[src/rtl/weight_stream_loader.sv]
// Streams weight words into a shadow bank for the masked MACs (ascending index order),
// then copies the masked shadow entries into the registered active bank on commit.
module weight_stream_loader #(
  parameter int N_MACS = 4,
  parameter int WPM    = 2,
  parameter int DW     = 8
) (
  input  logic                       clk_i,
  input  logic                       rst_i,
  input  logic [N_MACS-1:0]          weight_ctrl_i,
  input  logic                       busy_i,
  input  logic                       w_valid_i,
  input  logic [DW-1:0]              w_data_i,
  output logic                       w_ready_o,
  input  logic                       commit_i,
  output logic [N_MACS*WPM*DW-1:0]   weights_out_o,
  output logic [N_MACS-1:0]          weights_vld_o,
  output logic                       load_done_o,
  output logic                       load_abort_o
);

  localparam int WW = (WPM > 1) ? $clog2(WPM) : 1;
  localparam int MW = (N_MACS > 1) ? $clog2(N_MACS) : 1;
  localparam int BW = N_MACS * WPM * DW;
  localparam int MB = WPM * DW;

  typedef enum logic [1:0] {IDLE, FILL, FULL} state_t;

  state_t              state_q, state_d;
  logic [N_MACS-1:0]   ctrl_q;
  logic [N_MACS-1:0]   mask_q, mask_d;
  logic [MW-1:0]       ptr_q, ptr_d;
  logic [WW-1:0]       word_q, word_d;
  logic [BW-1:0]       shadow_q, shadow_d;
  logic [BW-1:0]       active_q, active_d;
  logic [N_MACS-1:0]   vld_q, vld_d;
  logic                done_q, done_d;
  logic                abort_q, abort_d;

  logic                trigger;
  logic [MW-1:0]       first_ptr;
  logic [MW-1:0]       nxt_ptr;
  logic                nxt_found;

  assign trigger = (weight_ctrl_i != '0) && (weight_ctrl_i != ctrl_q);

  // Descending scans so the lowest qualifying index is the one left standing.
  always_comb begin
    first_ptr = '0;
    nxt_ptr   = ptr_q;
    nxt_found = 1'b0;
    for (int i = N_MACS - 1; i >= 0; i--) begin
      if (weight_ctrl_i[i]) begin
        first_ptr = MW'(i);
      end
      if (mask_q[i] && (i > int'(ptr_q))) begin
        nxt_ptr   = MW'(i);
        nxt_found = 1'b1;
      end
    end
  end

  always_comb begin
    state_d   = state_q;
    mask_d    = mask_q;
    ptr_d     = ptr_q;
    word_d    = word_q;
    shadow_d  = shadow_q;
    active_d  = active_q;
    vld_d     = vld_q;
    done_d    = 1'b0;
    abort_d   = 1'b0;
    w_ready_o = (state_q == FILL);

    case (state_q)
      IDLE: begin
        if (trigger) begin
          mask_d  = weight_ctrl_i;
          ptr_d   = first_ptr;
          word_d  = '0;
          state_d = FILL;
        end
      end
      FILL: begin
        if (!busy_i && !commit_i) begin
          state_d = IDLE;
          abort_d = 1'b1;
        end else if (w_valid_i) begin
          shadow_d[(int'(ptr_q) * WPM + int'(word_q)) * DW +: DW] = w_data_i;
          if (word_q == WW'(WPM - 1)) begin
            word_d = '0;
            if (nxt_found) begin
              ptr_d = nxt_ptr;
            end else begin
              state_d = FULL;
              done_d  = 1'b1;
            end
          end else begin
            word_d = word_q + WW'(1);
          end
        end
      end
      FULL: begin
        // Commit wins over a simultaneous busy drop.
        if (commit_i) begin
          for (int m = 0; m < N_MACS; m++) begin
            if (mask_q[m]) begin
              active_d[m*MB +: MB] = shadow_q[m*MB +: MB];
              vld_d[m]             = 1'b1;
            end
          end
          state_d = IDLE;
        end else if (!busy_i) begin
          state_d = IDLE;
          abort_d = 1'b1;
        end
      end
      default: state_d = IDLE;
    endcase
  end

  always_ff @(posedge clk_i or posedge rst_i) begin
    if (rst_i) begin
      state_q  <= IDLE;
      ctrl_q   <= '0;
      mask_q   <= '0;
      ptr_q    <= '0;
      word_q   <= '0;
      shadow_q <= '0;
      active_q <= '0;
      vld_q    <= '0;
      done_q   <= 1'b0;
      abort_q  <= 1'b0;
    end else begin
      state_q  <= state_d;
      ctrl_q   <= weight_ctrl_i;
      mask_q   <= mask_d;
      ptr_q    <= ptr_d;
      word_q   <= word_d;
      shadow_q <= shadow_d;
      active_q <= active_d;
      vld_q    <= vld_d;
      done_q   <= done_d;
      abort_q  <= abort_d;
    end
  end

  assign weights_out_o = active_q;
  assign weights_vld_o = vld_q;
  assign load_done_o   = done_q;
  assign load_abort_o  = abort_q;

endmodule

[config.mk]
export PLATFORM = asap7
export DESIGN_NAME = weight_stream_loader
export DESIGN_NICKNAME = d
export VERILOG_FILES = /design/src/rtl/weight_stream_loader.sv
export SDC_FILE = /design/constraint.sdc
export NUM_CORES = 1
export LEC_CHECK = 0
export BUFFER_PORTS_ARGS = -buffer_cell BUFx2_ASAP7_75t_R
export CORE_MARGIN = 3
export CORE_UTILIZATION = 55
export CORNER = WC
export CTS_BUF_LIST = BUFx2_ASAP7_75t_R
export DETAILED_ROUTE_END_ITERATION = 10
export HOLD_SLACK_MARGIN = 10.0
export PLACE_DENSITY = 0.87
export SYNTH_ARGS = -nofsm -noshare
export SYNTH_HDL_FRONTEND = slang
export SYNTH_SLANG_ARGS = --single-unit
[constraint.sdc]
# times in ps, capacitances in fF
create_clock -name clk_i -period 920 [get_ports clk_i]
set_clock_uncertainty 5 [all_clocks]
set_input_delay 92 -clock clk_i [delete_from_list [all_inputs] [get_ports clk_i]]
set_output_delay 92 -clock clk_i [all_outputs]
set_load 1 [all_outputs]
## Word-level counts from Yosys, hierarchy flattened

Index checks and enable logic that the tools add are counted.

- Flip-flop bits (word level): 147
- Bits in read-only memories: 0
- Output and inout port bits: 71
- Memories kept: 0
- Word-level logic and storage cells: 96
- RAM bits: 0
- Input bits: 17
- Bits in latches: 0

- Mux-type cells: 39
- Shift operators: 2
- Eq/ne operators: 13
- Magnitude comparators: 3
- Reduce and logical (&&, ||, !) cells: 19
- Multipliers: 0
- Divide/modulo/power cells: 0
- Bitwise logic cells: 1
- Add/subtract/negate cells: 3

Operators with widths:

| cell | count |
|---|---|
| $bwmux W64 | 1 |
| $shift A8 B33 Y64 const A | 1 |
| $shiftx A8 B33 Y64 | 1 |
| $mux W2 | 19 |
| $neg A7 Y33 | 1 |
| $mux W1 | 15 |
| $reduce_and A3 Y1 | 5 |
| $reduce_and A7 Y1 | 1 |
| $ne A2 B2 Y1 const B | 3 |
| $ne A3 B2 Y1 const B | 2 |
| $pmux W2 S3 | 1 |
| $logic_and A1 B1 Y1 | 5 |
| $reduce_and A5 Y1 | 1 |
| $add A3 B1 Y4 | 1 |
| $gt A2 B2 Y1 const A | 2 |
| $ne A2 B1 Y1 const B | 2 |
| $ne A4 B1 Y1 const B | 1 |
| $ne A4 B4 Y1 | 1 |
| $pmux W1 S2 | 2 |
| $pmux W2 S2 | 1 |
| $reduce_and A4 Y1 | 1 |
| $reduce_bool A4 Y1 | 1 |
| $ne A3 B1 Y1 const B | 1 |
| $ne A3 B3 Y1 const B | 1 |
| other kinds (9) | 10 |

## Longest topological paths before layout

Gate-level depths: netlist of run 1.

- Depth in word-level cells: 10
- Mapped depth: 7

## Worst setup path after synthesis of run 1

Ideal clock, no wire load.

- Kind: register to register
- Start: reg state_q[0]
- End: reg shadow_q[0]
- Period minus slack after synthesis: 400.0 ps
- Required time: 881.0 ps
- Arrival time: 361.0 ps
- Setup time: 34.0 ps
- Cell stages (with the launch flop): 8
- Path buffers: 2
- Slack: 520.0 ps
- Path through: DFFASRHQNx1 INVx4 NAND2x2 OR5x1 BUFx3 BUFx3 NAND2x1 OA21x2

- Cells in the longest elaborated chain, start to end: 2

Ends and longest elaborated chain:

| item | line | text |
|---|---|---|
| start: declaration | 29 | `state_t state_q, state_d;` |
| start signal: assignment | 135 | `state_q <= state_d;` |
| $eq A2 B1 Y1 | 75 | `case (state_q)` |
| $reduce_and A3 Y1 (no line) | -- |  |
| end signal: assignment | 140 | `shadow_q <= shadow_d;` |
| end: declaration | 34 | `logic [BW-1:0] shadow_q, shadow_d;` |

Every way passes these cells.
A chain may end at the register's enable or synchronous reset.

## Worst setup path in the final report of run 1

- Start: reg state_q[1]
- End: out w_ready_o

- Cells in the longest elaborated chain, start to end: 1

Ends and longest elaborated chain:

| item | line | text |
|---|---|---|
| $eq A2 B1 Y1 | 73 | `w_ready_o = (state_q == FILL);` |
| end: declaration | 14 | `output logic w_ready_o,` |

Every way passes these cells.

==> results.rst, run 1 <==
.. list-table::
   :header-rows: 1

   * - Metric
     - Value
   * - GR peak layer
     - M2
   * - Critical Path Source Type
     - flop
   * - Number of design rule violations left after detail routing
     - 0
   * - Post-synthesis cell type count
     - 32
   * - Final Max Tran Viols
     - 0
   * - Run status
     - finished, final reports clean
   * - Detailed Place HPWL
     - between 1 and 1.5 mm
   * - Vias per Instance
     - 6.21
   * - Net switching share of the total power
     - 0.331
   * - Relative slew margins
     - 0.232
   * - Pre-Repair DR Iteration Count
     - 4
   * - Number of instances resized during post-cts repair
     - 0
   * - Static power due to leakage
     - 895 nW
   * - Fin. Hold Viols
     - 0
   * - Worst setup margin
     - 394 ps
   * - M4 layer usage reported by global route
     - 0.0258
   * - Number of sinks on the clock net
     - ~150
   * - Final critical-path required period
     - 526 ps
   * - Initial core utilization
     - 0.575
   * - Critical path buffers and inverters
     - 2
   * - Fill cell count
     - between 800 and 900
   * - Core region area
     - 167 sq um
   * - Combinational share of power
     - 0.376
   * - Critical path capture point type
     - output pin
   * - Post-Synthesis Cell Area
     - between 90 and 100 sq um
   * - Critical path data required time
     - 823 ps
   * - Area growth, synth to finish
     - 16.5%
   * - Number of standard-cell rows in the floorplan
     - 47
   * - GRT Resource Usage Total
     - 0.0609
   * - Data arrival time at the worst-slack endpoint
     - ~430 ps
   * - Die extent in y
     - 19.2 microns
   * - Most numerous cell in the Yosys netlist
     - DFFASRHQNx1_ASAP7_75t_R
   * - Die outline area
     - around 370 sq um
   * - Multi-input logic area
     - 32.2 sq um
   * - DRT Wirelength
     - 1.82 mm
   * - Syn_area_per_cell
     - 0.161 sq um
   * - Pwr/cell area
     - 5410 nW/um^2
   * - Internal Dissipation
     - 403 uW
   * - Place WS
     - 430 ps
   * - Setup CP Type
     - flop to output pin
   * - GR M2 Demand/Resource
     - 0.129
   * - Largest delay contributor family on the critical path
     - flip-flops
   * - Unrepaired setup endpoints after global routing
     - no
   * - FF+latch count, synth
     - 147
   * - Antenna diode instance count
     - 0
   * - Total of warnings raised by yosys
     - 1
   * - Initial drt markers
     - ~180
   * - Commonest register cell after synthesis
     - DFFASRHQNx1_ASAP7_75t_R
   * - Maximum frequency from static timing analysis
     - around 1900 MHz
   * - Async set or reset register ratio after synthesis
     - 1.00
   * - Share of final-layout standard cells stronger than drive strength 1
     - 0.322
   * - Cell type with the largest total area after synthesis
     - DFFASRHQNx1_ASAP7_75t_R
   * - Worst-skew pair later-pin latency
     - around 130 ps
   * - Post-route ant nets
     - 0
   * - Largest net degree at the start of global routing
     - 95
   * - Part of the total power dissipated in sequential elements
     - 0.499
   * - Footprint of the flip-flops and latches
     - approximately 56 sq um
   * - Mapped Cells
     - around 600
   * - IO Count
     - 88
   * - Global-route wire length before repair
     - between 2 and 3 mm
   * - TritonCTS clock tree
     - built
   * - Total global routing overflow
     - 0
   * - Dominant cells by area after synthesis
     - DFFASRHQNx1_ASAP7_75t_R (58%), OA21x2_ASAP7_75t_R (9.2%), NAND2x1_ASAP7_75t_R (8.0%), NOR2x1_ASAP7_75t_R (4.7%), AO21x1_ASAP7_75t_R (3.8%)
   * - H-Tree Level Count
     - 4
   * - Global placement routability congestion
     - 0.540
   * - Highest net fanout along the worst path
     - 8
   * - Maximum buffer depth of the clock tree
     - 2
   * - TritonCTS Buffers
     - 17
   * - Chain of cells forming the critical path
     - NAND2x2 -> INVx1 -> BUFx2
   * - Floorplan die width
     - 19.2 microns
   * - Root Buffer Master
     - BUFx2_ASAP7_75t_R
   * - Share of the synthesized area in the top cell type
     - 0.582
   * - Finish-stage setup viols
     - 0
   * - Top cells by instance count after synthesis
     - DFFASRHQNx1_ASAP7_75t_R (147), NAND2x1_ASAP7_75t_R (88), OA21x2_ASAP7_75t_R (86)
   * - Slowest stage cell, crit path
     - DFFASRHQNx1_ASAP7_75t_R
   * - Mean routed wirelength per cell
     - 1.91 microns
   * - Sequential-to-total area share from yosys stat
     - 0.582
   * - Slew of the pin with the lowest slew margin
     - 246 ps
   * - Count of input and output buffers
     - 87
   * - Maximum VDD drop
     - 1410 uV
   * - Clock group share of total power
     - 0.125
   * - Vias after detailed routing
     - 5895
   * - Final cycle utilization of the critical path
     - 0.571
   * - Slowest cell delay on critical path
     - 152 ps
   * - Min-delay worst type
     - input pin to flop
   * - Clock-pin slew of the registers on the worst-case setup and hold paths
     - slightly above 60 ps
   * - Post-Route Setup TNS
     - 0 ps
   * - M3 usage in global routing
     - 0.122
   * - Via count of the first global-routing pass
     - between 5000 and 6000
   * - Final Net Count
     - 859
   * - Number of violations of the max-capacitance limit
     - 0
   * - Net switching power
     - 200 uW
kinds of logic (layout without fill, tap and decap cells):
logic type / Yosys count / after routing / share of synthesized area
AOI/OAI and AO/OA: 148 / 148 / 0.154
other: 1 / 147 / 0.000457
xor gates and xnor gates: 4 / 4 / 0.00670
and+or+nand+nor: 181 / 181 / 0.175
buffers and inverters: 113 / 228 / 0.0817
DFF: 147 / 147 / 0.582
cell usage in the layout (no fill, tap or decap), types with 4 or more instances in the layout:
cell and count:
AND2x2_ASAP7_75t_R 8, AND3x1_ASAP7_75t_R 10, AO21x1_ASAP7_75t_R 42, AO21x2_ASAP7_75t_R 12, BUFx2_ASAP7_75t_R 133, DFFASRHQNx1_ASAP7_75t_R 147, INVx1_ASAP7_75t_R 79, INVx3_ASAP7_75t_R 4
INVx4_ASAP7_75t_R 7, NAND2x1_ASAP7_75t_R 88, NOR2x1_ASAP7_75t_R 51, NOR2x2_ASAP7_75t_R 4, OA21x2_ASAP7_75t_R 86, OR2x2_ASAP7_75t_R 6, OR4x1_ASAP7_75t_R 4, TIEHIx1_ASAP7_75t_R 147
XNOR2x2_ASAP7_75t_R 4
worst min-delay path, cell delays in order:
cell and delay (ps):
BUFx2_ASAP7_75t_R 23, BUFx2_ASAP7_75t_R 41, AO21x1_ASAP7_75t_R 39
per-layer routing:
metal,vias up,routed length (microns),share of wire
M1,2215,-,-
M2,3219,606,0.33
M3,392,903,0.50
M4,69,236,0.13
M5,0,70,0.039
M6,0,0,0
M7,-,0,0
final timing paths:
check,cells after the start,slack [ps],to,from
setup reg to reg,3,414,weights_out_o[34],state_q[1]
max in group asynchronous,5,649,weights_out_o[39],rst_i
setup / recovery,3,394,w_ready_o,state_q[1]
hold reg to reg,1,76,weights_vld_o[0],weights_vld_o[0]
hold / removal,3,28,shadow_q[47],w_data_i[7]
min in group asynchronous,4,41,weights_out_o[52],rst_i
sequential cells by signal (all words and copies together), names as in the netlist:
signal	flops
ctrl_q	4
load_abort_o	1
load_done_o	1
mask_q	4
ptr_q	2
shadow_q	64
state_q	2
weights_out_o	64
weights_vld_o	4
word_q	1
power by group through the flow:
stage | clock network (mW) | logic (mW) | registers, mW
after global placement | 0 | 0.225 | 0.305
after floorplan | 0 | 0.177 | 0.300
after detailed placement | 0 | 0.228 | 0.306
after CTS | 0.0764 | 0.231 | 0.301
final | 0.0755 | 0.227 | 0.301
after global routing | 0.0813 | 0.243 | 0.306
repair_timing:
action | CTS | global route
setup buffers | 0 | 0
endpoints found under the hold margin | 114 | 10
hold buffers | 23 | 4
layout make-up:
cell class,count,area share
sequential,147,0.499
multi-input combinational,333,0.288
timing repair buffer,115,0.0758
tie,147,0.0576
inverter,81,0.0325
tap,94,0.0246
clock buffer,19,0.0124
clock inverter,13,0.00954
metrics by stage:
stage / hold slack (ps) / std cells / utilization / power (mW) / area, sq um
2_1_floorplan: 68.1 / 740 / - / 0.477 / 102
4_1_cts: 10.8 / 945 / 0.669 / 0.608 / 111
5_1_grt: 12.7 / 949 / 0.670 / 0.630 / 112
3_3_place_gp: 76.5 / 890 / 0.644 / 0.530 / 107
6_report: 28.4 / 949 / 0.670 / 0.604 / 112
3_5_place_dp: 77.3 / 890 / 0.644 / 0.534 / 107
Power figures use the tool's default switching activity.
==> inputs of run 2 (changes only) <==
Clock period 920 ps to 540 ps, I/O delays scaled along.
==> run 2 against run 1 <==
Combinational power rose by 72%; critical path depth did not move; setup slack worse by 340 ps; clock power increased by 56%; first-iteration DRC count shrank 23%; total power grew 69%; clock-buffer cell count shrank 1; via count up 4.5%.
==> results.rst, run 2 (same netlist as run 1, synthesis figures left out) <==
.. list-table::
   :header-rows: 1

   * - Metric
     - Value
   * - Run status
     - finished, final reports clean
   * - Number of violations of the max-capacitance limit
     - 0 (unchanged)
   * - H-Tree Level Count
     - 4 (unchanged)
   * - Number of design rule violations left after detail routing
     - 0 (unchanged)
   * - Relative slew margins
     - 0.218 (-0.0139)
   * - Core region area
     - 167 sq um (unchanged)
   * - Worst-skew pair later-pin latency
     - 127 ps (-2 ps)
   * - Fill cell count
     - 898 (+1.2%)
   * - Maximum buffer depth of the clock tree
     - 2 (unchanged)
   * - Net switching power
     - 335 uW (+68%)
   * - Net switching share of the total power
     - 0.328 (-0.00291)
   * - Post-Route Setup TNS
     - 0 ps (unchanged)
   * - Post-CTS Setup Bufs
     - 0 (unchanged)
   * - Number of sinks on the clock net
     - 147 (unchanged)
   * - M3 wire length
     - 911 microns (+0.89%)
   * - Routed M4 length
     - 252 microns (+6.8%)
   * - Worst setup margin
     - 51.6 ps (-343 ps)
   * - Count of input and output buffers
     - 87 (unchanged)
   * - Slew of the pin with the lowest slew margin
     - 250 ps (+4.45 ps)
   * - Antenna diode instance count
     - 0 (unchanged)
   * - TritonCTS clock tree
     - built
   * - Global placement routability congestion
     - 0.554 (+2.6%)
   * - Detailed Place HPWL
     - 1.30 mm (-0.35%)
   * - Maximum VDD drop
     - 2440 uV (+73%)
   * - Area growth, synth to finish
     - 19.0%
   * - Floorplan die width
     - 19.2 microns (unchanged)
   * - Final cycle utilization of the critical path
     - 0.904
   * - Leading cell type in the layout, fill and taps excluded
     - BUFx2_ASAP7_75t_R
   * - Number of standard-cell rows in the floorplan
     - 47 (unchanged)
   * - Pwr/cell area
     - 8970 nW/um^2 (+66%)
   * - Data arrival time at the worst-slack endpoint
     - 429 ps (about the same)
   * - DRT Wirelength
     - 1.90 mm (+4.5%)
   * - Highest net fanout along the worst path
     - 8 (unchanged)
   * - TritonCTS Buffers
     - 17 (unchanged)
   * - Final Max Tran Viols
     - 0 (unchanged)
   * - IO Count
     - 88 (unchanged)
   * - Static power due to leakage
     - 944 nW (+5.5%)
   * - Critical path capture point type
     - output pin
   * - Maximum frequency from static timing analysis
     - 2050 MHz
   * - Final design utilization
     - 0.685 (+0.0144)
   * - Fin. Hold Viols
     - 0 (unchanged)
   * - Post-route ant nets
     - 0 (unchanged)
   * - Pre-Repair DR Iteration Count
     - 4 (unchanged)
   * - Via count of the first global-routing pass
     - 5424 (+1.6%)
   * - Mean routed wirelength per cell
     - 1.93 microns (+1.1%)
   * - Global-route wire length before repair
     - 2.92 mm (+2.7%)
   * - Share of final-layout standard cells stronger than drive strength 1
     - 0.346 (+0.0245)
   * - Critical Path Source Type
     - flop
   * - Vias per Instance
     - 6.28 (+1.1%)
   * - Unrepaired setup endpoints after global routing
     - no
   * - Initial drt markers
     - 135 (-23%)
   * - Die outline area
     - 368 sq um (unchanged)
   * - Internal Dissipation
     - 686 uW (+70%)
   * - Initial core utilization
     - 0.575 (unchanged)
   * - Vias after detailed routing
     - 6163 (+4.5%)
   * - Min-delay worst type
     - input pin to flop
   * - Final Net Count
     - 893 (+4.0%)
   * - Part of the total power dissipated in sequential elements
     - 0.502 (+0.003)
   * - Finish-stage setup viols
     - 0 (unchanged)
   * - Combinational share of power
     - 0.383 (+0.007)
   * - Clock group share of total power
     - 0.116 (-0.009)
   * - Routed M2 length
     - 651 microns (+7.4%)
   * - Root Buffer Master
     - BUFx2_ASAP7_75t_R
   * - Critical path data required time
     - 481 ps (-342 ps)
   * - GRT Resource Usage Total
     - 0.0628 (+0.00193)
   * - Slowest stage cell, crit path
     - DFFASRHQNx1_ASAP7_75t_R
   * - Place WS
     - 83.6 ps (-346 ps)
   * - Chain of cells forming the critical path
     - NAND2x2 -> INVx1 -> BUFx2
   * - Total global routing overflow
     - 0 (unchanged)
   * - Die extent in y
     - 19.2 microns (unchanged)
   * - Final critical-path required period
     - ~500 ps
   * - Largest net degree at the start of global routing
     - 95 (unchanged)
   * - Tightest hold margin
     - 25.7 ps (-2.62 ps)
   * - Top library cells by usage in the layout, fill and taps aside
     - BUFx2_ASAP7_75t_R (161), DFFASRHQNx1_ASAP7_75t_R (147), TIEHIx1_ASAP7_75t_R (147)
   * - Clock-pin slew of the registers on the worst-case setup and hold paths
     - 58 ps (-4 ps)
   * - Slowest cell delay on critical path
     - 150 ps (-2 ps)
   * - Setup CP Type
     - flop to output pin
-- run 2: changes by cell type in the layout (fill, tap and decap cells not counted), sizes merged --
cell,before,now
BUF,134,167
INV,94,93
-- run 2: layer usage --
layer,vias up,GRT usage,part of all wire
M1,2281,-,-
M2,3439,0.137,0.34
M3,375,0.123,0.48
M4,68,0.0269,0.13
M5,0,0.0215,0.043
M6,0,0,0
M7,-,0,0
-- run 2: layout make-up --
type	count	area, sq um	share of cell area
Timing Repair Buffer	149	11.1	0.0973
Multi-Input combinational cell	333	32.2	0.282
Tie cell	147	6.43	0.0564
Inverter	81	3.66	0.0321
Clock inverter	12	0.860	0.00755
Sequential cell	147	55.7	0.489
Clock buffer	18	1.31	0.0115
Tap cell	94	2.74	0.0240
-- run 2: timing repair --
| action | in CTS | in global routing |
|---|---|---|
| endpoints found under the hold margin | 171 | 11 |
| gates resized for setup | 0 | 0 |
| hold buffers | 50 | 1 |
-- run 2: stage by stage --
step | power [mW] | area (sq um) | cells
3_3_place_gp | 0.904 | 108 | 900
5_1_grt | 1.06 | 114 | 981
6_report | 1.02 | 114 | 981
4_1_cts | 1.03 | 114 | 980
3_5_place_dp | 0.911 | 108 | 900
2_1_floorplan | 0.810 | 102 | 740
-- run 2: final timing paths --
path | slack (ps) | endpoint | startpoint | cells past startpoint
worst min register to register | 74 | weights_vld_o[0] | weights_vld_o[0] | 1
max in group asynchronous | 310 | shadow_q[23] | rst_i | 6
min in group asynchronous | 37 | weights_out_o[2] | rst_i | 5
worst max-delay path | 52 | w_ready_o | state_q[1] | 3
worst min-delay path | 26 | shadow_q[3] | w_data_i[3] | 4
worst max register to register | 65 | weights_out_o[62] | state_q[1] | 4
-- run 2: worst max-delay path, delay by kind of cell (launching register included) --
kind	cells	cell delay, ps
DFF	1	150
buffers and inverters	2	95
and+or+nand+nor	1	55
-- run 2: power by group through the flow --
stage	sequential (mW)	combinational, mW	clock [mW]
after floorplan	0.509	0.301	0
after global placement	0.519	0.385	0
after detailed placement	0.521	0.390	0
after CTS	0.513	0.398	0.120
after global routing	0.519	0.417	0.128
final	0.513	0.391	0.118
==> inputs of run 3 (changes only) <==
Settings changed: GPL_TIMING_DRIVEN set to 0.
==> run 3 against run 2 <==
Sequential power fell by 1%; largest power group unchanged; final cell count rose by 2.4%; largest cell class unchanged; routed wire length rose by 3.1%.
==> results.rst, run 3 (same netlist as run 1, synthesis figures left out) <==
.. list-table::
   :header-rows: 1

   * - Metric
     - Value
   * - Antenna diode instance count
     - 0 (unchanged)
   * - Initial core utilization
     - 0.575 (unchanged)
   * - Post-CTS Setup Bufs
     - 0 (unchanged)
   * - Fill cell count
     - 853 (-5.0%)
   * - Slowest stage cell, crit path
     - DFFASRHQNx1_ASAP7_75t_R
   * - Finish-stage setup viols
     - 0 (unchanged)
   * - Pwr/cell area
     - 8790 nW/um^2 (-2.0%)
   * - Global-route wire length before repair
     - 3.04 mm (+4.2%)
   * - Setup CP Type
     - flop to output pin
   * - Largest net degree at the start of global routing
     - 56 (-41%)
   * - TritonCTS Buffers
     - 17 (unchanged)
   * - DRT Wirelength
     - 1.96 mm (+3.1%)
   * - Top library cells by usage in the layout, fill and taps aside
     - BUFx2_ASAP7_75t_R (163), DFFASRHQNx1_ASAP7_75t_R (147), TIEHIx1_ASAP7_75t_R (147)
   * - Reg-to-reg endpoint
     - shadow_q[1]
   * - Core region area
     - 167 sq um (unchanged)
   * - Cell depth of the worst flop-to-flop path
     - 7 (+3)
   * - Register-to-register path setup slack
     - 108 ps (+43 ps)
   * - Post-route ant nets
     - 0 (unchanged)
   * - Run status
     - finished, final reports clean
   * - Tightest hold margin
     - 25.8 ps (+0.0683 ps)
   * - Chain of cells forming the critical path
     - INVx4 -> NAND2x2 -> INVx1 -> BUFx2
   * - Vias after detailed routing
     - 6329 (+2.7%)
   * - Number of design rule violations left after detail routing
     - 0 (unchanged)
   * - Count of input and output buffers
     - 87 (unchanged)
   * - Data arrival time at the worst-slack endpoint
     - 400 ps (-30 ps)
   * - Worst-skew pair later-pin latency
     - 131 ps (+4 ps)
   * - Slowest cell delay on critical path
     - 119 ps (-32 ps)
   * - Clock-pin slew of the registers on the worst-case setup and hold paths
     - 58 ps (about the same)
   * - Post-DP Area
     - 112 sq um (+3.7%)
   * - Worst Hold End
     - shadow_q[57]
   * - Static power due to leakage
     - 1100 nW (+16%)
   * - Number of standard-cell rows in the floorplan
     - 47 (unchanged)
   * - Area growth, synth to finish
     - 23.3%
   * - Number of sinks on the clock net
     - 147 (unchanged)
   * - Share of final-layout standard cells stronger than drive strength 1
     - 0.363 (+0.0172)
   * - Vias per Instance
     - 6.30 (+0.24%)
   * - Critical Path Source Type
     - flop
   * - Final Max Tran Viols
     - 0 (unchanged)
   * - Floorplan die width
     - 19.2 microns (unchanged)
   * - Routed M2 length
     - 668 microns (+2.6%)
   * - Min-delay worst type
     - input pin to flop
   * - Highest net fanout along the worst path
     - 7 (-1)
   * - Via count of the first global-routing pass
     - 5725 (+5.5%)
   * - Post-Route Setup TNS
     - 0 ps (unchanged)
   * - H-Tree Level Count
     - 4 (unchanged)
   * - Final critical-path required period
     - 459 ps (-29.9 ps)
   * - Final Cell Area
     - 118 sq um (+3.6%)
   * - TritonCTS clock tree
     - built
   * - Die extent in y
     - 19.2 microns (unchanged)
   * - Critical path capture point type
     - output pin
   * - Critical path data required time
     - 481 ps (about the same)
   * - M3 wire length
     - 948 microns (+4.1%)
   * - Die outline area
     - 368 sq um (unchanged)
   * - Pre-Repair DR Iteration Count
     - 3 (-1)
   * - Number of violations of the max-capacitance limit
     - 0 (unchanged)
   * - IO Count
     - 88 (unchanged)
   * - GRT Resource Usage Total
     - 0.0655 (+0.00269)
   * - Maximum frequency from static timing analysis
     - 2180 MHz (+6.5%)
   * - Fin. Hold Viols
     - 0 (unchanged)
   * - Final cycle utilization of the critical path
     - 0.849 (-0.0553)
   * - Unrepaired setup endpoints after global routing
     - no
   * - Global placement routability congestion
     - 0.541 (-2.3%)
   * - Relative slew margins
     - 0.582 (+0.365)
   * - Routed M4 length
     - 266 microns (+5.6%)
   * - Maximum buffer depth of the clock tree
     - 2 (unchanged)
   * - Slew of the pin with the lowest slew margin
     - 134 ps (-117 ps)
   * - Root Buffer Master
     - BUFx2_ASAP7_75t_R
   * - Leading cell type in the layout, fill and taps excluded
     - BUFx2_ASAP7_75t_R
   * - Final Net Count
     - 916 (+2.6%)
   * - Hold path start
     - w_data_i[1]
   * - Initial drt markers
     - 121 (-10%)
   * - Number of cells on the worst hold path
     - 5 (+1)
   * - Maximum VDD drop
     - 2470 uV (+1.1%)
   * - Mean routed wirelength per cell
     - 1.95 microns (+0.65%)
   * - Launch point of the worst reg-to-reg path
     - state_q[0]
   * - Total global routing overflow
     - 0 (unchanged)
   * - Detailed Place HPWL
     - 1.40 mm (+7.8%)
[run 3: cell count changes in the layout (fill, tap and decap cells not counted), sizes merged]
cell,change
INV,+2
BUF,+22
[run 3: worst max path at each step]
stage | from | to | slack, ps | cells past startpoint
after global routing | state_q[0] | w_ready_o | 54 | 4
after detailed placement | state_q[0] | shadow_q[1] | 119 | 7
after floorplan | state_q[0] | shadow_q[0] | 140 | 7
after global placement | rst_i | weights_vld_o[2] | 26 | 2
after CTS | state_q[0] | w_ready_o | 79 | 4
final | state_q[0] | w_ready_o | 81 | 4
[run 3: power breakdown]
group          internal (mW)  total, mW  switching (mW)
combinational          0.229      0.411           0.182
clock                 0.0318      0.118          0.0866
sequential             0.436      0.508          0.0717
total                  0.696       1.04           0.340
[run 3: worst max-delay path: cells and delay by family (launching register included)]
| family | cells | cell delay (ps) |
|---|---|---|
| buffers and inverters | 3 | 125 |
| and+or+nand+nor | 1 | 26 |
| DFF | 1 | 119 |
[run 3: final cells by class]
cell class,count,area [sq um],area share
timing repair buffer,140,10.9,0.0925
inverter,81,3.66,0.0310
clock inverter,14,0.919,0.00778
tie,147,6.43,0.0545
clock buffer,17,1.24,0.0105
multi-input combinational,333,32.2,0.273
buffer,32,4.24,0.0359
tap,94,2.74,0.0232
sequential,147,55.7,0.472
[run 3: per-stage QoR]
step	setup WS [ps]	util	power (mW)	std cells
2_1_floorplan	140	-	0.810	740
3_3_place_gp	25.6	0.668	0.918	921
3_5_place_dp	119	0.673	0.926	923
4_1_cts	78.6	0.709	1.04	1005
5_1_grt	53.5	0.709	1.08	1005
6_report	81.5	0.709	1.04	1005
[run 3: metal layers]
layer	share of wire	track usage	vias up
M5	0.038	0.0190	0
M7	0	0	-
M3	0.48	0.129	443
M2	0.34	0.145	3486
M1	-	-	2328
M6	0	0	0
M4	0.14	0.0279	72
[run 3: repair_timing]
item / CTS / global route
endpoints found under the setup margin: 0 / 0
hold buffers: 51 / 0
hold endpoints to repair: 129 / 0
